The PDK used here is IHP SG13G2 with a modified .lib file: the timing, capacitance and power values were changed, while the .lef, .gds and wire RC files are unchanged. All results below are for the modified .lib, and differ from what the original PDK gives.

`src/rtl/dc_checkerboard.sv`:
```
// Purpose : read-back checker for the two-pass checkerboard memory test (pass A, inverted pass B).
// Latency : mismatch flagged (err_o, err_cnt_o) one cycle after the offending beat; done_o one cycle after the last pass-B beat.
// Backpressure: none; every rd_valid_i beat is consumed at once, and gaps simply hold the word index.
//
// Ports:
//   clk_i, srst_i                  clock and synchronous active-high reset
//   start_i                        arm the checker; honoured only while idle or done
//   rd_data_i / rd_valid_i         read-back word and its one-beat valid
//   busy_o / done_o / pass_o       status: checking, finished, finished with zero mismatches
//   err_o                          one-cycle pulse, previous cycle's beat mismatched
//   err_cnt_o                      total mismatches over both passes
//   first_err_pass_o/_idx_o/_data_o  location and data of the first mismatch
module dc_checkerboard #(
  parameter int WIDTH         = 8,
  parameter int LENGTH        = 512,
  parameter int INVERT_VALUES = 0
) (
  input  logic                             clk_i,
  input  logic                             srst_i,
  input  logic                             start_i,
  input  logic [WIDTH-1:0]                 rd_data_i,
  input  logic                             rd_valid_i,
  output logic                             busy_o,
  output logic                             done_o,
  output logic                             pass_o,
  output logic                             err_o,
  output logic [$clog2(2*LENGTH+1)-1:0]    err_cnt_o,
  output logic                             first_err_pass_o,
  output logic [$clog2(LENGTH)-1:0]        first_err_idx_o,
  output logic [WIDTH-1:0]                 first_err_data_o
);

  localparam int CNT_W = $clog2(2*LENGTH+1);
  localparam int IDX_W = $clog2(LENGTH);

  // Base pattern is defined as a 32-bit constant cut down to the word width.
  localparam logic [31:0]      BASE32 = (INVERT_VALUES != 0) ? 32'h5555_5555 : 32'haaaa_aaaa;
  localparam logic [WIDTH-1:0] BASE   = WIDTH'(BASE32);
  localparam logic [IDX_W-1:0] LAST   = IDX_W'(LENGTH - 1);

  typedef enum logic [1:0] {
    S_IDLE    = 2'd0,
    S_CHECK_A = 2'd1,
    S_CHECK_B = 2'd2,
    S_DONE    = 2'd3
  } state_t;

  state_t           state_q;
  state_t           state_nxt;
  logic [IDX_W-1:0] idx_q;

  logic             start_acc;   // start_i honoured this cycle
  logic             beat_acc;    // rd_valid_i beat consumed this cycle
  logic             pass_bit;    // 0 while in pass A, 1 while in pass B
  logic             last_beat;
  logic [WIDTH-1:0] exp_word;
  logic             mismatch;

  // ---------------------------------------------------------------------------
  // FSM state register
  // ---------------------------------------------------------------------------
  always_ff @(posedge clk_i) begin
    if (srst_i) begin
      state_q <= S_IDLE;
    end else begin
      state_q <= state_nxt;
    end
  end

  // ---------------------------------------------------------------------------
  // FSM next-state and status decode
  // ---------------------------------------------------------------------------
  always_comb begin
    state_nxt = state_q;
    busy_o    = 1'b0;
    done_o    = 1'b0;
    start_acc = 1'b0;
    beat_acc  = 1'b0;
    pass_bit  = 1'b0;
    last_beat = (idx_q == LAST);

    case (state_q)
      S_IDLE: begin
        // Beats seen while idle never reach the comparator.
        if (start_i) begin
          start_acc = 1'b1;
          state_nxt = S_CHECK_A;
        end
      end
      S_CHECK_A: begin
        busy_o   = 1'b1;
        beat_acc = rd_valid_i;
        if (rd_valid_i && last_beat) begin
          state_nxt = S_CHECK_B;
        end
      end
      S_CHECK_B: begin
        busy_o   = 1'b1;
        pass_bit = 1'b1;
        beat_acc = rd_valid_i;
        if (rd_valid_i && last_beat) begin
          state_nxt = S_DONE;
        end
      end
      S_DONE: begin
        done_o = 1'b1;
        if (start_i) begin
          start_acc = 1'b1;
          state_nxt = S_CHECK_A;
        end
      end
      default: begin
        state_nxt = S_IDLE;
      end
    endcase
  end

  // Checkerboard: even words of pass A carry BASE, and pass B swaps the phase.
  assign exp_word = (idx_q[0] ^ pass_bit) ? ~BASE : BASE;
  assign mismatch = beat_acc && (rd_data_i != exp_word);

  // done_o is already a decode of the state, so pass_o is sticky with it.
  assign pass_o = done_o && (err_cnt_o == '0);

  // ---------------------------------------------------------------------------
  // Datapath: word index, mismatch pulse/count, first-failure capture
  // ---------------------------------------------------------------------------
  always_ff @(posedge clk_i) begin
    if (srst_i) begin
      idx_q            <= '0;
      err_o            <= 1'b0;
      err_cnt_o        <= '0;
      first_err_pass_o <= 1'b0;
      first_err_idx_o  <= '0;
      first_err_data_o <= '0;
    end else begin
      err_o <= mismatch;
      if (start_acc) begin
        idx_q            <= '0;
        err_cnt_o        <= '0;
        first_err_pass_o <= 1'b0;
        first_err_idx_o  <= '0;
        first_err_data_o <= '0;
      end else if (beat_acc) begin
        idx_q <= last_beat ? '0 : idx_q + IDX_W'(1);
        if (mismatch) begin
          err_cnt_o <= err_cnt_o + CNT_W'(1);
          // The count is still zero only for the first mismatch since start,
          // so no separate "captured" flag is needed.
          if (err_cnt_o == '0) begin
            first_err_pass_o <= pass_bit;
            first_err_idx_o  <= idx_q;
            first_err_data_o <= rd_data_i;
          end
        end
      end
    end
  end

endmodule

```
`config.mk`:
```
export PLATFORM = ihp-sg13g2
export DESIGN_NAME = dc_checkerboard
export DESIGN_NICKNAME = d
export VERILOG_FILES = /design/src/rtl/dc_checkerboard.sv
export SDC_FILE = /design/constraint.sdc
export NUM_CORES = 1
export LEC_CHECK = 0
export ABC_AREA = 1
export ABC_CLOCK_PERIOD_IN_PS = 1800
export BUFFER_PORTS_ARGS = -buffer_cell sg13g2_buf_2
export CAP_MARGIN = 20
export CORE_ASPECT_RATIO = 0.6
export CORE_UTILIZATION = 55
export CTS_CLUSTER_DIAMETER = 40
export CTS_CLUSTER_SIZE = 8
export DETAILED_ROUTE_END_ITERATION = 8
export LIB_FILES = /design/modified/sg13g2_stdcell_typ_1p20V_25C.lib
export PLACE_DENSITY = 0.82
export SYNTH_ARGS = -nofsm -noshare
export SYNTH_HDL_FRONTEND = slang
export SYNTH_SLANG_ARGS = --single-unit
```
`constraint.sdc`:
```
create_clock -name clk_i -period 1.8 [get_ports clk_i]
set_input_delay 0.09 -clock clk_i [delete_from_list [all_inputs] [get_ports clk_i]]
set_output_delay 0.09 -clock clk_i [all_outputs]
set_load 0.03 [all_outputs]
```
`ihp-sg13g2_excerpts/config.mk`:
```
# Excerpt of ihp-sg13g2/config.mk
# A value set with ?= is a default, which the design's own settings replace.
export DONT_USE_CELLS += \
sg13g2_lgcp_1 \
sg13g2_sighold \
sg13g2_slgcp_1 \
sg13g2_dfrbp_2
export IO_PLACER_V ?= Metal2
export IO_PLACER_H ?= Metal3
export MIN_ROUTING_LAYER    ?= Metal2
export MAX_ROUTING_LAYER    ?= Metal5
```
`ihp-sg13g2_excerpts/tech.lef`:
```
# Excerpt of ihp-sg13g2/lef/sg13g2_tech.lef
LAYER Metal2
  TYPE ROUTING ;
  DIRECTION VERTICAL ;
  PITCH 0.48 ;
  WIDTH 0.20 ;
END Metal2
LAYER Metal3
  TYPE ROUTING ;
  DIRECTION HORIZONTAL ;
  PITCH 0.42 ;
  WIDTH 0.20 ;
END Metal3
LAYER Metal4
  TYPE ROUTING ;
  DIRECTION VERTICAL ;
  PITCH 0.48 ;
  WIDTH 0.20 ;
END Metal4
LAYER Metal5
  TYPE ROUTING ;
  DIRECTION HORIZONTAL ;
  PITCH 0.42 ;
  WIDTH 0.20 ;
END Metal5
# Excerpt of ihp-sg13g2/lef/sg13g2_stdcell.lef
SITE CoreSite
  CLASS CORE ;
  SIZE 0.48 BY 3.78 ;
END CoreSite
```
`ihp-sg13g2_excerpts/setRC.tcl`:
```
# Excerpt of ihp-sg13g2/setRC.tcl
# Resistance in kohm and capacitance in pF, per um of wire. Final timing uses extracted values instead.
set_layer_rc -layer Metal2 -resistance 2.53519E-03 -capacitance 1.69121E-04
set_layer_rc -layer Metal3 -resistance 1.54329E-03 -capacitance 1.82832E-04
set_layer_rc -layer Metal4 -resistance 6.31424E-04 -capacitance 1.66454E-04
set_layer_rc -layer Metal5 -resistance 6.84051E-04 -capacitance 8.57431E-05
set_wire_rc -signal -resistance 2.07259E-03 -capacitance 1.73072E-04
set_wire_rc -clock -resistance 2.48603E-03 -capacitance 1.44812E-04
```
`ihp-sg13g2_excerpts/modified/cells.lib`:
```
/* Modified .lib (not the original IHP SG13G2 values) */
/* An excerpt, not the whole library; the values are the modified ones that the flow read. Cells:
   for some kinds of gate, the type with the most instances after synthesis (run 1). It also covers
   part of the worst setup path after synthesis (run 1). Delay tables are given for some arcs of
   that path, cut to the rows and columns near its slews and loads. Of an arc's conditions, only
   those that set its delay on the path are kept. Further tables are examples, with their first few
   index points only. Other cells, attributes and tables are omitted. */
/* /design/modified/sg13g2_stdcell_typ_1p20V_25C.lib (modified) */
library (sg13g2_stdcell_typ_1p20V_25C) {
  delay_model : table_lookup;
  capacitive_load_unit (1,pf);
  leakage_power_unit : "1pW";
  time_unit : "1ns";
  voltage_unit : "1V";
  nom_voltage : 1.2;
  power_lut_template (POWER_7x7ds1) {
    variable_1 : input_transition_time;
    variable_2 : total_output_net_capacitance;
  }
  lu_table_template (TIMING_DELAY_7x7ds1) {
    variable_1 : input_net_transition;
    variable_2 : total_output_net_capacitance;
  }
  power_lut_template (passive_POWER_7x1ds1) {
    variable_1 : input_transition_time;
  }
  cell (sg13g2_a21oi_1) {
    area : 9.072;
    cell_leakage_power : 81.2787;
    pin (Y) {
      direction : "output";
      function : "!((A1*A2)+B1)";
      max_capacitance : 0.3;
      timing () {
        related_pin : "A1";
        timing_sense : negative_unate;
        timing_type : combinational;
        cell_rise (TIMING_DELAY_7x7ds1) {
          index_1 ("0.0186, 0.0966, 0.174");
          index_2 ("0.001, 0.0234");
          values ( \
            "0.0295534, 0.112583", \
            "0.0457681, 0.133032", \
            "0.0546441, 0.150225" \
          );
        }
      }
    }
    pin (A1) {
      direction : "input";
      capacitance : 0.00289336;
      rise_capacitance : 0.00286648;
      fall_capacitance : 0.00292024;
    }
    pin (A2) {
      direction : "input";
      capacitance : 0.00292751;
      rise_capacitance : 0.00297199;
      fall_capacitance : 0.00288303;
    }
    pin (B1) {
      direction : "input";
      capacitance : 0.00276316;
      rise_capacitance : 0.00283085;
      fall_capacitance : 0.00269548;
    }
  }
  cell (sg13g2_and2_1) {
    area : 9.072;
    cell_leakage_power : 165.132;
    pin (X) {
      direction : "output";
      function : "(A*B)";
      max_capacitance : 0.3;
      timing () {
        related_pin : "A";
        timing_sense : positive_unate;
        timing_type : combinational;
        cell_rise (TIMING_DELAY_7x7ds1) {
          index_1 ("0.0186, 0.0966, 0.174");
          index_2 ("0.001, 0.0234, 0.039");
          values ( \
            "0.0417674, 0.0851017, 0.112635", \
            "0.0620469, 0.105994, 0.133479", \
            "0.0753549, 0.119823, 0.14745" \
          );
        }
      }
    }
    pin (A) {
      direction : "input";
      capacitance : 0.00239001;
      rise_capacitance : 0.00239171;
      fall_capacitance : 0.0023883;
    }
    pin (B) {
      direction : "input";
      capacitance : 0.00238395;
      rise_capacitance : 0.00243413;
      fall_capacitance : 0.00233378;
    }
  }
  cell (sg13g2_buf_8) {
    area : 23.5872;
    cell_leakage_power : 526.444;
    pin (X) {
      direction : "output";
      function : "A";
      max_capacitance : 2.4;
      timing () {
        related_pin : "A";
        timing_sense : positive_unate;
        timing_type : combinational;
        cell_rise (TIMING_DELAY_7x7ds1) {
          index_1 ("0.0186, 0.0966, 0.174");
          index_2 ("0.001, 0.1872");
          values ( \
            "0.0553117, 0.127424", \
            "0.0927417, 0.166018", \
            "0.117093, 0.192313" \
          );
        }
      }
    }
    pin (A) {
      direction : "input";
      capacitance : 0.00822315;
      rise_capacitance : 0.0083605;
      fall_capacitance : 0.00808581;
    }
  }
  cell (sg13g2_dfrbpq_1) {
    area : 48.9888;
    cell_leakage_power : 362.466;
    pin (Q) {
      direction : "output";
      function : "IQ";
      max_capacitance : 0.3;
      timing () {
        related_pin : "CLK";
        timing_sense : non_unate;
        timing_type : rising_edge;
        cell_rise (TIMING_DELAY_7x7ds1) {
          index_1 ("0.0186, 0.0966, 0.174");
          index_2 ("0.039, 0.0648, 0.108");
          values ( \
            "0.156274, 0.198678, 0.269208", \
            "0.178849, 0.221041, 0.291618", \
            "0.193916, 0.236101, 0.306656" \
          );
        }
      }
    }
    pin (CLK) {
      direction : "input";
      capacitance : 0.00265889;
      rise_capacitance : 0.00285058;
      fall_capacitance : 0.00243526;
      internal_power () {
        rise_power (passive_POWER_7x1ds1) {
          index_1 ("0.0186, 0.0966, 0.174");
          values ( \
            "0.00751182, 0.00724914, 0.00726709" \
          );
        }
      }
    }
    pin (D) {
      direction : "input";
      capacitance : 0.00136284;
      rise_capacitance : 0.00135315;
      fall_capacitance : 0.00137253;
    }
    pin (RESET_B) {
      direction : "input";
      capacitance : 0.00488319;
      rise_capacitance : 0.00489273;
      fall_capacitance : 0.00487524;
    }
    ff (IQ,IQN) {
      clear : "RESET_B'";
      clocked_on : "CLK";
      next_state : "D";
    }
  }
  cell (sg13g2_inv_1) {
    area : 5.4432;
    cell_leakage_power : 59.223;
    pin (Y) {
      direction : "output";
      function : "!(A)";
      max_capacitance : 0.3;
      timing () {
        related_pin : "A";
        timing_sense : negative_unate;
        timing_type : combinational;
        cell_rise (TIMING_DELAY_7x7ds1) {
          index_1 ("0.0186, 0.0966");
          index_2 ("0.001, 0.0234, 0.039");
          values ( \
            "0.0131614, 0.054334, 0.0820077", \
            "0.0254934, 0.0815226, 0.110299" \
          );
        }
      }
    }
    pin (A) {
      direction : "input";
      capacitance : 0.00289612;
      rise_capacitance : 0.00294839;
      fall_capacitance : 0.00284387;
    }
  }
  cell (sg13g2_nand2_1) {
    area : 7.2576;
    cell_leakage_power : 65.8089;
    pin (Y) {
      direction : "output";
      function : "!(A*B)";
      max_capacitance : 0.3;
    }
    pin (A) {
      direction : "input";
      capacitance : 0.00236646;
      rise_capacitance : 0.00240066;
      fall_capacitance : 0.00233226;
    }
    pin (B) {
      direction : "input";
      capacitance : 0.00244206;
      rise_capacitance : 0.00253874;
      fall_capacitance : 0.00234536;
    }
  }
  cell (sg13g2_nand3_1) {
    area : 9.072;
    pin (Y) {
      direction : "output";
      function : "!(A*B*C)";
      max_capacitance : 0.3;
      timing () {
        related_pin : "A";
        timing_sense : negative_unate;
        timing_type : combinational;
        cell_fall (TIMING_DELAY_7x7ds1) {
          index_1 ("0.0186, 0.0966, 0.174");
          index_2 ("0.001, 0.0234");
          values ( \
            "0.0342651, 0.14059", \
            "0.0541481, 0.169323", \
            "0.0667939, 0.196817" \
          );
        }
      }
    }
    pin (A) {
      direction : "input";
      capacitance : 0.00236141;
      rise_capacitance : 0.00239091;
      fall_capacitance : 0.00233192;
    }
    pin (B) {
      direction : "input";
      capacitance : 0.00246778;
      rise_capacitance : 0.00255423;
      fall_capacitance : 0.00238134;
    }
    pin (C) {
      direction : "input";
      capacitance : 0.00244292;
      rise_capacitance : 0.00254221;
      fall_capacitance : 0.00234363;
    }
  }
  cell (sg13g2_nor2_1) {
    area : 7.2576;
    cell_leakage_power : 76.2896;
    pin (Y) {
      direction : "output";
      function : "!(A+B)";
      max_capacitance : 0.3;
      timing () {
        related_pin : "B";
        timing_sense : negative_unate;
        timing_type : combinational;
        cell_rise (TIMING_DELAY_7x7ds1) {
          index_1 ("0.0186, 0.0966");
          index_2 ("0.001, 0.0234, 0.039");
          values ( \
            "0.0230384, 0.109125, 0.167685", \
            "0.0379069, 0.132072, 0.190698" \
          );
        }
      }
      internal_power () {
        related_pin : "B";
        rise_power (POWER_7x7ds1) {
          index_1 ("0.0186, 0.0966, 0.174");
          index_2 ("0.001, 0.0234, 0.039");
          values ( \
            "0.00143851, 0.00170757, 0.00170918", \
            "0.00138479, 0.00154445, 0.00156732", \
            "0.00148402, 0.00153021, 0.00154247" \
          );
        }
      }
    }
    pin (A) {
      direction : "input";
      capacitance : 0.00258458;
      rise_capacitance : 0.00256035;
      fall_capacitance : 0.0026088;
    }
    pin (B) {
      direction : "input";
      capacitance : 0.0024812;
      rise_capacitance : 0.00254385;
      fall_capacitance : 0.00241854;
    }
  }
  cell (sg13g2_o21ai_1) {
    area : 9.072;
    cell_leakage_power : 140.57;
    pin (Y) {
      direction : "output";
      function : "!((A1+A2)*B1)";
      max_capacitance : 0.3;
      timing () {
        related_pin : "A1";
        timing_sense : negative_unate;
        timing_type : combinational;
        cell_rise (TIMING_DELAY_7x7ds1) {
          index_1 ("0.0186, 0.0966, 0.174");
          index_2 ("0.001, 0.0234, 0.039");
          values ( \
            "0.0340892, 0.11405, 0.168802", \
            "0.0486276, 0.130576, 0.185473", \
            "0.0580808, 0.14472, 0.199817" \
          );
        }
      }
      internal_power () {
        related_pin : "B1";
        rise_power (POWER_7x7ds1) {
          index_1 ("0.0186, 0.0966, 0.174");
          index_2 ("0.001, 0.0234");
          values ( \
            "0.00176066, 0.00229458", \
            "0.00160122, 0.0020492", \
            "0.00175537, 0.00189881" \
          );
        }
      }
    }
    pin (A1) {
      direction : "input";
      capacitance : 0.00276467;
      rise_capacitance : 0.00284063;
      fall_capacitance : 0.00268871;
    }
    pin (A2) {
      direction : "input";
      capacitance : 0.00273929;
      rise_capacitance : 0.00289258;
      fall_capacitance : 0.002586;
    }
    pin (B1) {
      direction : "input";
      capacitance : 0.0026319;
      rise_capacitance : 0.00270569;
      fall_capacitance : 0.0025581;
    }
  }
  cell (sg13g2_tiehi) {
    area : 7.2576;
    cell_leakage_power : 55.1628;
    pin (L_HI) {
      direction : "output";
      function : "1";
    }
  }
  cell (sg13g2_xnor2_1) {
    area : 14.5152;
    cell_leakage_power : 196.715;
    pin (Y) {
      direction : "output";
      function : "!(A^B)";
      max_capacitance : 0.3;
      timing () {
        related_pin : "B";
        timing_sense : positive_unate;
        timing_type : combinational;
        when : "A";
        cell_rise (TIMING_DELAY_7x7ds1) {
          index_1 ("0.0186, 0.0966");
          index_2 ("0.001, 0.0234, 0.039");
          values ( \
            "0.0544575, 0.107917, 0.142163", \
            "0.0802648, 0.13493, 0.169494" \
          );
        }
      }
    }
    pin (A) {
      direction : "input";
      capacitance : 0.00567801;
      rise_capacitance : 0.00571153;
      fall_capacitance : 0.00564449;
    }
    pin (B) {
      direction : "input";
      capacitance : 0.00513919;
      rise_capacitance : 0.00516071;
      fall_capacitance : 0.00511768;
    }
  }
}
```
# results with the modified .lib
# Yosys cells after proc, flatten, opt, wreduce, memory -nomap -nowiden
# Cells that the tools add are included.
# totals
regBits,41
out_inout_bits,33
# op_classes
addsub,2
eq_ne,8
n_mux,12
bitwise_logic,1
reduce_logical,11
# op_table
cell,n
adder 11 x 1 -> 11 bit (second input constant),1
logical NOT 11 bit,1
adder 9 x 1 -> 9 bit (second input constant),1
== test 9 bit (second input constant),1
2-to-1 mux 9 bit,1
2-to-1 mux 8 bit,1
!= test 8 bit,1
2-to-1 mux 1 bit,6
2-to-1 mux 2 bit,3
case mux 2 bit (3 select lines),1
AND reduction 3 bit,2
OR reduction 2 bit,3
== test 2 bit (second input constant),2
!= test 2 bit (second input constant),2
logical AND 1 bit,3
== test 2 x 1 -> 1 bit (second input constant),1
logical NOT 2 bit,1
!= test 2 x 1 -> 1 bit (second input constant),1
AND reduction 2 bit,1
XOR 1 bit,1

# Depth between registers and ports, before layout
# Gate-level depths: netlist (run 1).
# logic_depth
word_depth,7
depth_mapped,11
ltp_nobuf,10

# Worst setup path before layout (run 1)
# OpenSTA, ideal clock, no wires.
# synth_path
kind,flip-flop to flip-flop
start,reg err_cnt_o[0]
end,reg err_cnt_o[9]
setup_ps,70
arrival_time_ps,616
t_required_ps,1730
path_slack_ps,1114
path_stages_with_launch,8
path_buffers,0
path_cell_list,dfrbpq_1 > nand2_1 > nor3_2 > nand3_1 > nor2_1 > xnor2_1 > nand2_1 > a21oi_1
# synth_between
elab_chain_cells,1
# synth_lines
item,line_no,rtl
from (decl),27,"output logic [$clog2(2*LENGTH+1)-1:0] err_cnt_o,"
from (signal assigned),147,err_cnt_o <= err_cnt_o + CNT_W'(1);
adder 11 x 1 -> 11 bit,147,
# Every way passes these cells.
# A chain may end at the register's enable or synchronous reset.

# Worst setup path in the final report (run 1)
# layout_path
start,in rd_data_i[2]
end,reg first_err_data_o[0]
# layout_between
elab_chain_cells,3
# layout_lines
item,line_no,rtl
from (decl),21,"input logic [WIDTH-1:0] rd_data_i,"
!= test 8 bit,120,assign mismatch = beat_acc && (rd_data_i != exp_word);
logical AND 1 bit,120,
AND reduction 3 bit (no source line),--,
to (signal assigned),153,first_err_data_o <= rd_data_i;
to (decl),30,output logic [WIDTH-1:0] first_err_data_o
# Every way passes these cells.

# Cells and area after synthesis (run 1), for the excerpt's cell types
# synth_cells_by_type
cell,n,area_um2
nor2_1,67,486.3
dfrbpq_1,41,2008.5
o21ai_1,29,263.1
nand2_1,19,137.9
inv_1,18,98.0
a21oi_1,10,90.7
nand3_1,7,63.5
xnor2_1,4,58.1
buf_8,3,70.8
and2_1,2,18.1
tiehi,1,7.3
other types (10),34,328.4
all cells,235,3630.6

# Slew, load and delay along the worst setup path after synthesis (run 1)
# OpenSTA, ideal clock, no wires.
# synth_launch
kind,flip-flop to flip-flop
launch_clk_at_ns,0.0000
# synth_arcs
cell,pins,edges,input_slew_ns,fanout,load_pF,arc_delay_ns
dfrbpq_1,CLK to Q,rise to rise,0.0000,5,0.0397,0.1521
nand2_1,A to Y,rise to fall,0.0994,4,0.0124,0.0866
nor3_2,C to Y,fall to rise,0.0716,5,0.0127,0.0754
nand3_1,A to Y,rise to fall,0.0787,3,0.0099,0.0944
nor2_1,B to Y,fall to rise,0.0870,2,0.0080,0.0653
xnor2_1,B to Y,rise to rise,0.0614,1,0.0024,0.0720
nand2_1,A to Y,rise to fall,0.0459,1,0.0029,0.0364
a21oi_1,A1 to Y,fall to rise,0.0320,1,0.0014,0.0337
# synth_capture
arrival_time_ns,0.6159
t_required_ns,1.7295
path_slack_ns,1.1136

# results with the modified .lib
==> metrics.cfg, run 1 <==
[timing]
skew_ns = 0.00478
drv_fanout = 0
maxSlewViolCount = 0
setup_viol = 0
period_share_pct = 57.9
max_freq_mhz = 960
holdWs_ns = 0.0218
hold_viol = 0
rsz0062_at_grt = no
fin_setup_tns_ns = 0
fin_crit_ns = 1.04
max_slew_margin_pct = 91.9
worst_slew_pin_slew_ns = 0.204

[cts]
clk_pin_slew_ns = 0.04
htree_levels = 3
cts_setup_buffers = 0
cts_resized = 0
cts_tree = built
clkSinkCount = 41
clk_latency_ns = 0.22
root_buffer = buf_4
clk_path_buf_depth = 2
cts_inserted_buffers = 9

[pwr]
power.total_uw = 1350
p_int_uw = 1050
vdd_ir_drop_max_mv = 5.99
clockPowerShare_pct = 27.5
netSwitchingPower_uw = 291
leakagePower_uw = 0.111
powerDensity_nw_per_um2 = 295
sw_frac_of_total_pct = 21.7
power_frac_seq_pct = 64.0
p_comb_share_pct = 8.5

[logic_synthesis]
synthTopCellsByArea = dfrbpq_1 55%, nor2_1 13%, o21ai_1 7.2%, nand2_1 3.8%, nor3_1 2.7%
syn_avg_cell_area_um2 = 15.4
post_synth_inst_count = 235
synthFlopType = dfrbpq_1
ys_ff_latch = 41
synthTopCellsByCount = 67 x nor2_1, 41 x dfrbpq_1, 29 x o21ai_1
synth_area_um2 = 3630
yosysMostFrequentCell = nor2_1
synth_cell_types = 21
yosys.area.top_type = dfrbpq_1
ys_seq_area_share_pct = 55.3
yosys_warnings = 1
synth_top_area_share_pct = 55.3

[die]
initial_core_util_pct = 57.6
die_y_um = 97.9
core_area_um2 = 6300
num_tap_cells = 0
num_io_pins = 45
dieArea_um2 = 13700
row_count = 16
die_x_um = 140

[drt]
drc = 0
avgViaCountPerCell = 5.22
wl_per_cell_um = 20.1
first_pass_iters = 4
wl_um = 6910
initialDrtViolationCount = 81
num_vias = 1796
ant_nets = 0

[layout]
nNetsFinal = 351
area_growth_pct = 25.8
drive_gt1_share_pct = 17.2
fin_area_um2 = 4570
antenna_cells = 0
post-route-util_pct = 72.5

[critical_path]
path_cells = dlygate4sd3_1 -> buf_2 -> nand3_1 -> nor2_1 -> a21oi_1 -> nand2b_1 -> nor2_2 -> buf_1 -> o21ai_1 -> nor2_1
r2r-start = state_q[0]
slowest_delay_ns = 0.37
worstReg2RegEnd = first_err_data_o[0]
cp.arrival_ns = 1.19
crit_top_cell = nor2_1
rrSetupSlack_ns = 0.85
r2r_cells = 9
required_ns = 1.95
critPathMaxFanout = 8
endpoint_kind = flop
crit_path_start_kind = input port
crit_path_top_delay_cell = dlygate4sd3_1
setup.worst_path.class = input port to flop

[place]
hpwl_um = 5360
placed_area_um2 = 4280
io_buffers = 44
place_congestion = 0.455

[worst_hold_path]
hold_path.class = input port to flop
min_to = first_err_data_o[6]
min_from = rd_data_i[6]
min_path_cells = 3

[status]
outcome = completed

[run]
maxCapViolations = 0

[global_route]
grt_use_total_pct = 7.11
grt_remaining_overflow = 0
grt_max_degree = 9
grt_first_pass_wirelength_um = 10700
grt_pass1_vias = 1763
antenna_found_initial = 0

[per-layer routing]
metal	global-route usage [%]	wire length (um)	vias to the layer above	share of wire (%)
Metal2	18.2	3820	799	55
Metal5	0	0	-	0
Metal1	-	-	959	-
Metal4	0.0353	164	0	2.4
Metal3	11.2	2920	38	42
[area by class of cell]
class | count | area [um^2]
Timing Repair Buffer | 60 | 579
Inverter | 19 | 109
Tie cell | 41 | 298
Clock inverter | 7 | 38.1
Sequential cell | 41 | 2010
Clock buffer | 9 | 131
Fill cell | 330 | 1730
Multi-Input combinational cell | 167 | 1400
[worst max path at each step]
stage                            start                  end  slack (ns)
final                     rd_data_i[2]  first_err_data_o[0]        0.76
after global routing      rd_data_i[2]  first_err_data_o[3]        0.68
after CTS                   state_q[0]  first_err_data_o[3]        0.85
after detailed placement    state_q[0]  first_err_data_o[3]        0.86
after global placement      state_q[0]   first_err_idx_o[1]        0.88
after floorplan           err_cnt_o[0]         err_cnt_o[9]        1.11
[state kept, by name, indices dropped and copies added, names as in the netlist]
name / cells
err_o: 1
first_err_data_o: 8
idx_q: 9
state_q: 2
first_err_pass_o: 1
first_err_idx_o: 9
err_cnt_o: 11
[cell families after synthesis]
logic type | share of synthesized area, %
other | 0.200
buffers and inverters | 5.80
XOR/XNOR | 1.60
flip-flops | 55.3
AO/OA/AOI/OAI | 9.75
AND/OR/NAND/NOR | 27.3
[through the flow]
stage,std cells,setup slack [ns]
final,344,0.759
after global routing,344,0.678
after CTS,338,0.846
after detailed placement,321,0.856
after global placement,321,0.885
after floorplan,275,1.11
[cell usage in the layout (no fill, tap or decap)]
cell,instances
a21oi_1,10
and2_1,2
and3_1,1
buf_1,9
buf_2,44
buf_4,9
dfrbpq_1,41
dlygate4sd3_1,7
inv_1,25
inv_4,1
nand2_1,19
nand2b_1,1
nand3_1,7
nor2_1,67
nor2_2,4
nor2b_1,8
nor3_1,11
nor3_2,1
nor4_1,3
o21ai_1,29
tiehi,41
xnor2_1,4
[repair_timing]
action,in CTS,in global routing
setup endpoints to repair,0,0
endpoints found under the hold margin,3,6
hold buffers,1,6
[worst max-delay path: cells and delay by family]
family,cells,cell delay [ns]
AOI/OAI and AO/OA,2,0.09
buffers and inverters,3,0.66
and+or+nand+nor,5,0.35
[power by group through the flow]
stage | sequential, uW | combinational (uW) | clock [uW]
floorplan | 886 | 56.3 | 0
global placement | 871 | 103 | 0
detailed placement | 872 | 105 | 0
CTS | 861 | 106 | 378
global route | 862 | 129 | 421
finish | 861 | 115 | 370
Note: power is estimated with default switching activity, not from simulation.
==> run 2: changes to the inputs <==
- ABC_CLOCK_PERIOD_IN_PS: 1800 -> 1100
- CORE_UTILIZATION: 55 -> 54
- PLACE_DENSITY: 0.82 -> 0.8
- clock period: 1.8 -> 1.1 ns (I/O delays scaled with it)
# results with the modified .lib
==> run 2 against run 1 <==
Compared with the run above:
- die area rose by 1.3%
- sequential power rose by 64%
- count of clock-buffer cells in the layout did not move
- utilization fell by 0.091 points
- largest cell class unchanged
==> metrics.cfg, run 2 (synthesis results as in run 1) <==
[cts]
root_buffer = buf_4  ; unchanged
clk_latency_ns = 0.22  ; about the same
cts_setup_buffers = 0  ; unchanged
cts_inserted_buffers = 9  ; unchanged
htree_levels = 3  ; unchanged
cts_tree = built  ; unchanged
clk_pin_slew_ns = 0.04  ; about the same
clk_path_buf_depth = 2  ; unchanged
clkSinkCount = 41  ; unchanged

[layout]
largest_reg_flops = 11  ; unchanged
fill_cells = 304  ; was 330
mostFrequentLayoutCells = 67 x nor2_1, 46 x buf_2, 41 x dfrbpq_1, 41 x tiehi, 29 x o21ai_1  ; was 67 x nor2_1, 44 x buf_2, 41 x dfrbpq_1, 41 x tiehi, 29 x o21ai_1
nNetsFinal = 353  ; was 351
drive_gt1_share_pct = 17.6  ; was 17.2%
antenna_cells = 0  ; unchanged
largest_registers = err_cnt_o x11, first_err_idx_o x9, idx_q x9  ; unchanged
regArea_um2 = 2010  ; unchanged
final_common_cell = nor2_1  ; unchanged
largest_register = err_cnt_o  ; unchanged
multi_input_area_um2 = 1400  ; unchanged
area_growth_pct = 26.8  ; was 25.8%

[place]
io_buffers = 44  ; unchanged
hpwl_um = 5120  ; was 5360 um
place_congestion = 0.455  ; about the same
preCtsSetupSlack_ns = 0.175  ; was 0.856 ns

[global_route]
grt_pass1_vias = 1768  ; was 1,763
grt_max_degree = 9  ; unchanged
grt_first_pass_wirelength_um = 10500  ; was 10,700 um
grt_use_total_pct = 6.94  ; was 7.11%
antenna_found_initial = 0  ; unchanged
grt_remaining_overflow = 0  ; unchanged

[pwr]
power.total_uw = 2190  ; was 1350 uW
clockPowerShare_pct = 27.2  ; was 27.5%
p_int_uw = 1730  ; was 1050 uW
powerDensity_nw_per_um2 = 477  ; was 295 nW/um^2
vdd_ir_drop_max_mv = 4.87  ; was 5.99 mV
leakagePower_uw = 0.119  ; was 0.111 uW
p_comb_share_pct = 8.6  ; was 8.5%
power_frac_seq_pct = 64.2  ; was 64.0%
sw_frac_of_total_pct = 21.2  ; was 21.7%
netSwitchingPower_uw = 466  ; was 291 uW

[drt]
ant_nets = 0  ; unchanged
avgViaCountPerCell = 4.88  ; was 5.22
wl_per_cell_um = 19.0  ; was 20.1 um
drc = 0  ; unchanged
wl_um = 6580  ; was 6910 um
initialDrtViolationCount = 63  ; was 81
first_pass_iters = 4  ; unchanged
num_vias = 1689  ; was 1,796

[run]
maxCapViolations = 0  ; unchanged

[worst_hold_path]
min_from = start_i  ; was rd_data_i[6]
hold_path.class = input port to flop  ; unchanged
min_to = state_q[1]  ; was first_err_data_o[6]
min_path_cells = 4  ; was 3

[critical_path]
setup.worst_path.class = input port to flop  ; unchanged
cp.arrival_ns = 1.11  ; was 1.19 ns
crit_path_start_kind = input port  ; unchanged
worstReg2RegEnd = first_err_idx_o[3]  ; was first_err_data_o[0]
required_ns = 1.25  ; was 1.95 ns
rrSetupSlack_ns = 0.16  ; was 0.85 ns
endpoint_kind = flop  ; unchanged
critPathMaxFanout = 8  ; unchanged
r2r_cells = 9  ; unchanged
r2r-start = state_q[0]  ; unchanged

[timing]
fin_crit_ns = 0.960
hold_viol = 0  ; unchanged
fin_setup_tns_ns = 0  ; unchanged
finalWorstSetupSlack_ns = 0.140  ; was 0.759 ns
maxSlewViolCount = 0  ; unchanged
worst_slew_pin_slew_ns = 0.218  ; was 0.204 ns
max_slew_margin_pct = 91.3  ; was 91.9%
holdWs_ns = 0.0228  ; was 0.0218 ns
rsz0062_at_grt = no  ; unchanged
skew_ns = 0.00482  ; was 0.00478 ns
period_share_pct = 87.3
setup_viol = 0  ; unchanged
drv_fanout = 0  ; unchanged
max_freq_mhz = 1040

[die]
initial_core_util_pct = 57.1  ; was 57.6%
dieArea_um2 = 13900  ; was 13,700 um^2
row_count = 16  ; unchanged
core_area_um2 = 6360  ; was 6300 um^2
num_io_pins = 45  ; unchanged
die_x_um = 141  ; was 140 um
num_tap_cells = 0  ; unchanged
die_y_um = 98.5  ; was 97.9 um

[status]
outcome = completed  ; unchanged

[run 2: changes by cell type in the layout (fill, tap and decap cells not counted)]
cell	change
buf_2	+2
dlygate4sd3_1	+2
buf_1	-2
[run 2: final cells by class]
type / count / share of cell area (%)
Clock buffer: 9 / 2.84
Timing Repair Buffer: 62 / 13.4
Multi-Input combinational cell: 167 / 30.5
Inverter: 19 / 2.36
Tie cell: 41 / 6.46
Clock inverter: 7 / 0.828
Sequential cell: 41 / 43.6
[run 2: worst max-delay path, cell delays in order]
cell and delay (ns):
dlygate4sd3_1 0.36, buf_2 0.09, nor2_1 0.04, nand3_1 0.06, nor3_1 0.08, nand2b_1 0.11, nor2_2 0.06, inv_4 0.02
buf_1 0.14, nor2_1 0.04, nor2_1 0.04
[run 2: routing by layer]
layer / track usage (%) / wire (um) / vias up
Metal2: 17.1 / 3460 / 694
Metal3: 11.4 / 2950 / 27
Metal1: - / - / 968
Metal4: 0 / 164 / 0
Metal5: 0 / 0 / -
[run 2: how the worst max path moves through the flow]
stage / startpoint / endpoint / slack [ns]
floorplan: err_cnt_o[0] / err_cnt_o[9] / 0.41
global placement: state_q[0] / first_err_data_o[7] / 0.25
detailed placement: state_q[0] / first_err_idx_o[1] / 0.18
CTS: rd_data_i[0] / first_err_idx_o[4] / 0.14
global route: rd_data_i[2] / first_err_idx_o[5] / 0.04
finish: rd_data_i[2] / first_err_idx_o[5] / 0.14
[run 2: power groups by stage]
stage          clock (uW)  sequential [uW]  combinational [uW]
6_report              596             1410                 189
5_1_grt               678             1410                 213
4_1_cts               617             1410                 188
3_5_place_dp            0             1430                 170
3_3_place_gp            0             1430                 167
2_1_floorplan           0             1450                92.1
[run 2: metrics by stage]
stage	std cells	area [um^2]	utilization, %
after floorplan	275	3920	-
after global placement	321	4290	67.4
after detailed placement	321	4290	67.4
after CTS	346	4600	72.4
after global routing	346	4600	72.4
final	346	4600	72.4
[run 2: what timing repair did]
item	CTS	global route
resized for setup	0	0
hold buffers	9	0
hold endpoints to repair	12	0
==> run 3: changes to the inputs <==
- ABC_CLOCK_PERIOD_IN_PS: 1100 -> 800
- CORE_UTILIZATION: 54 -> 49
- PLACE_DENSITY: 0.8 -> 0.77
- clock period: 1.1 -> 0.8 ns (I/O delays scaled with it)
# results with the modified .lib
==> run 3 against run 2 <==
Compared with the run above:
- final cell count is 4.6% higher
- hold slack gained 0.058 ns
- highest routed layer unchanged
- critical path depth decreased by 1
- sequential share of layout area fell by 2.6 points
- clock power rose by 41%
==> metrics.cfg, run 3 (synthesis results as in run 1) <==
[timing]
fin_crit_ns = 0.798
max_freq_mhz = 1250
fin_setup_tns_ns = 0  ; unchanged
rsz0062_at_grt = yes  ; was no
period_share_pct = 99.7
worst_slew_pin_slew_ns = 0.156  ; was 0.218 ns
drv_fanout = 0  ; unchanged
holdWs_ns = 0.0807  ; was 0.0228 ns
max_slew_margin_pct = 93.8  ; was 91.3%
maxSlewViolCount = 0  ; unchanged
setup_viol = 0  ; unchanged
skew_ns = 0.00545  ; was 0.00482 ns
hold_viol = 0  ; unchanged

[critical_path]
required_ns = 0.96  ; was 1.25 ns
path_buf_inv = 3  ; was 4
crit_path_start_kind = flop  ; was input port
setup.worst_path.class = flop to flop  ; was input port to flop
cp.arrival_ns = 0.95  ; was 1.11 ns
path_cells = inv_2 -> nor2_2 -> xnor2_1 -> nor3_2 -> nand2b_2 -> nor2_2 -> inv_4 -> buf_8 -> nor2_1 -> nor2_2  ; was dlygate4sd3_1 -> buf_2 -> nor2_1 -> nand3_1 -> nor3_1 -> nand2b_1 -> nor2_2 -> inv_4 -> buf_1 -> nor2_1 -> nor2_1
crit_path_top_delay_cell = dfrbpq_2  ; was dlygate4sd3_1
crit_top_cell = nor2_2  ; was nor2_1
endpoint_kind = flop  ; unchanged
critPathMaxFanout = 8  ; unchanged
slowest_delay_ns = 0.12  ; was 0.36 ns
path_delay_family = simple AND/OR/NAND/NOR gates  ; was buffers and inverters

[drt]
num_vias = 1812  ; was 1,689
avgViaCountPerCell = 5.01  ; was 4.88
first_pass_iters = 4  ; unchanged
wl_metal4_um = 159  ; was 164 um
initialDrtViolationCount = 111  ; was 63
wl_per_cell_um = 19.3  ; was 19.0 um
drc = 0  ; unchanged
wl_um = 7000  ; was 6580 um
metal2Wirelength_um = 3300  ; was 3460 um
wl_metal3_um = 3540  ; was 2950 um
ant_nets = 0  ; unchanged

[layout]
nNetsFinal = 369  ; was 353
area_growth_pct = 34.9  ; was 26.8%
largest_reg_flops = 11  ; unchanged
drive_gt1_share_pct = 22.9  ; was 17.6%
antenna_cells = 0  ; unchanged
largest_register = err_cnt_o  ; unchanged
mostFrequentLayoutCells = 59 x nor2_1, 47 x buf_2, 41 x tiehi, 40 x dfrbpq_1, 29 x o21ai_1  ; was 67 x nor2_1, 46 x buf_2, 41 x dfrbpq_1, 41 x tiehi, 29 x o21ai_1
final_cells = 362  ; was 346
multi_input_area_um2 = 1450  ; was 1400 um^2
final_common_cell = nor2_1  ; unchanged
largest_registers = err_cnt_o x11, first_err_idx_o x9, idx_q x9  ; unchanged
fill_cells = 360  ; was 304
regArea_um2 = 2010  ; about the same

[die]
num_io_pins = 45  ; unchanged
initial_core_util_pct = 51.2  ; was 57.1%
die_x_um = 146  ; was 141 um
dieArea_um2 = 14900  ; was 13,900 um^2
die_y_um = 102  ; was 98.5 um
core_area_um2 = 7090  ; was 6360 um^2
num_tap_cells = 0  ; unchanged
row_count = 17  ; was 16

[cts]
root_buffer = buf_4  ; unchanged
cts_inserted_buffers = 9  ; unchanged
clkSinkCount = 41  ; unchanged
clk_latency_ns = 0.22  ; about the same
clk_pin_slew_ns = 0.04  ; about the same
htree_levels = 3  ; unchanged
clk_path_buf_depth = 2  ; unchanged
cts_tree = built  ; unchanged

[pwr]
vdd_ir_drop_max_mv = 12.4  ; was 4.87 mV
powerDensity_nw_per_um2 = 631  ; was 477 nW/um^2
leakagePower_uw = 0.145  ; was 0.119 uW

[global_route]
grt_pass1_vias = 1911  ; was 1,768
grt_use_total_pct = 6.62  ; was 6.94%
grt_max_degree = 9  ; unchanged
grt_remaining_overflow = 0  ; unchanged
grt_first_pass_wirelength_um = 11200  ; was 10,500 um
antenna_found_initial = 0  ; unchanged

[place]
hpwl_um = 5320  ; was 5120 um
place_congestion = 0.484  ; was 0.455
io_buffers = 44  ; unchanged
dp_cells = 330  ; was 321

[worst_hold_path]
hold_path.class = input port to flop  ; unchanged

[run]
maxCapViolations = 0  ; unchanged

[status]
outcome = completed  ; unchanged

[run 3: cell type report]
type                    count  area share (%)
clock inverters             7           0.778
repair buffers             78            17.5
inverters                  19            2.26
clock buffers               9            2.67
flip-flops and latches     41            41.1
multi-input cells         167            29.7
tie cells                  41            6.08
[run 3: layer usage]
| layer | up-vias | share of wire, % | track usage [%] |
|---|---|---|---|
| Metal4 | 0 | 2.3 | 0 |
| Metal5 | - | 0 | 0 |
| Metal1 | 999 | - | - |
| Metal3 | 34 | 51 | 12.2 |
| Metal2 | 779 | 47 | 14.5 |
[run 3: worst paths after layout]
check | startpoint | to | slack, ns | cells past startpoint
worst max-delay path | state_q[1] | first_err_data_o[5] | 0.002 | 10
worst min-delay path | rd_valid_i | err_cnt_o[10] | 0.08 | 6
worst max register to register | state_q[1] | first_err_data_o[5] | 0.002 | 10
worst min register to register | first_err_idx_o[2] | first_err_idx_o[2] | 0.18 | 2
[run 3: worst reg2reg max path: stages, from the launching register on]
cell,delay (ns)
dfrbpq_2,0.12
inv_2,0.02
nor2_2,0.06
xnor2_1,0.11
nor3_2,0.04
nand2b_2,0.09
nor2_2,0.10
inv_4,0.04
buf_8,0.08
nor2_1,0.04
nor2_2,0.02
[run 3: power by group]
| group | switching, uW | total [uW] | internal, uW |
|---|---|---|---|
| logic | 191 | 312 | 121 |
| registers | 16.8 | 1940 | 1920 |
| clock network | 467 | 840 | 373 |
| total | 676 | 3090 | 2410 |
[run 3: stage by stage]
step                cell area, um^2  util (%)  total power [uW]  worst slack, ns
floorplan                      3920         -              2120            0.114
global placement               4380      61.7              2210           0.0559
detailed placement             4380      61.7              2210         -0.00843
CTS                            4730      66.7              3100          -0.0146
global route                   4900      69.0              3240          -0.0405
finish                         4900      69.0              3090          0.00204
[run 3: what timing repair did]
action | 4_1_cts | 5_1_grt
setup buffers | 1 | 5
pin swaps | 1 | 7
resized for setup | 4 | 21
endpoints found under the setup margin | 17 | 26
hold buffers | 10 | 0
endpoints found under the hold margin | 14 | 0
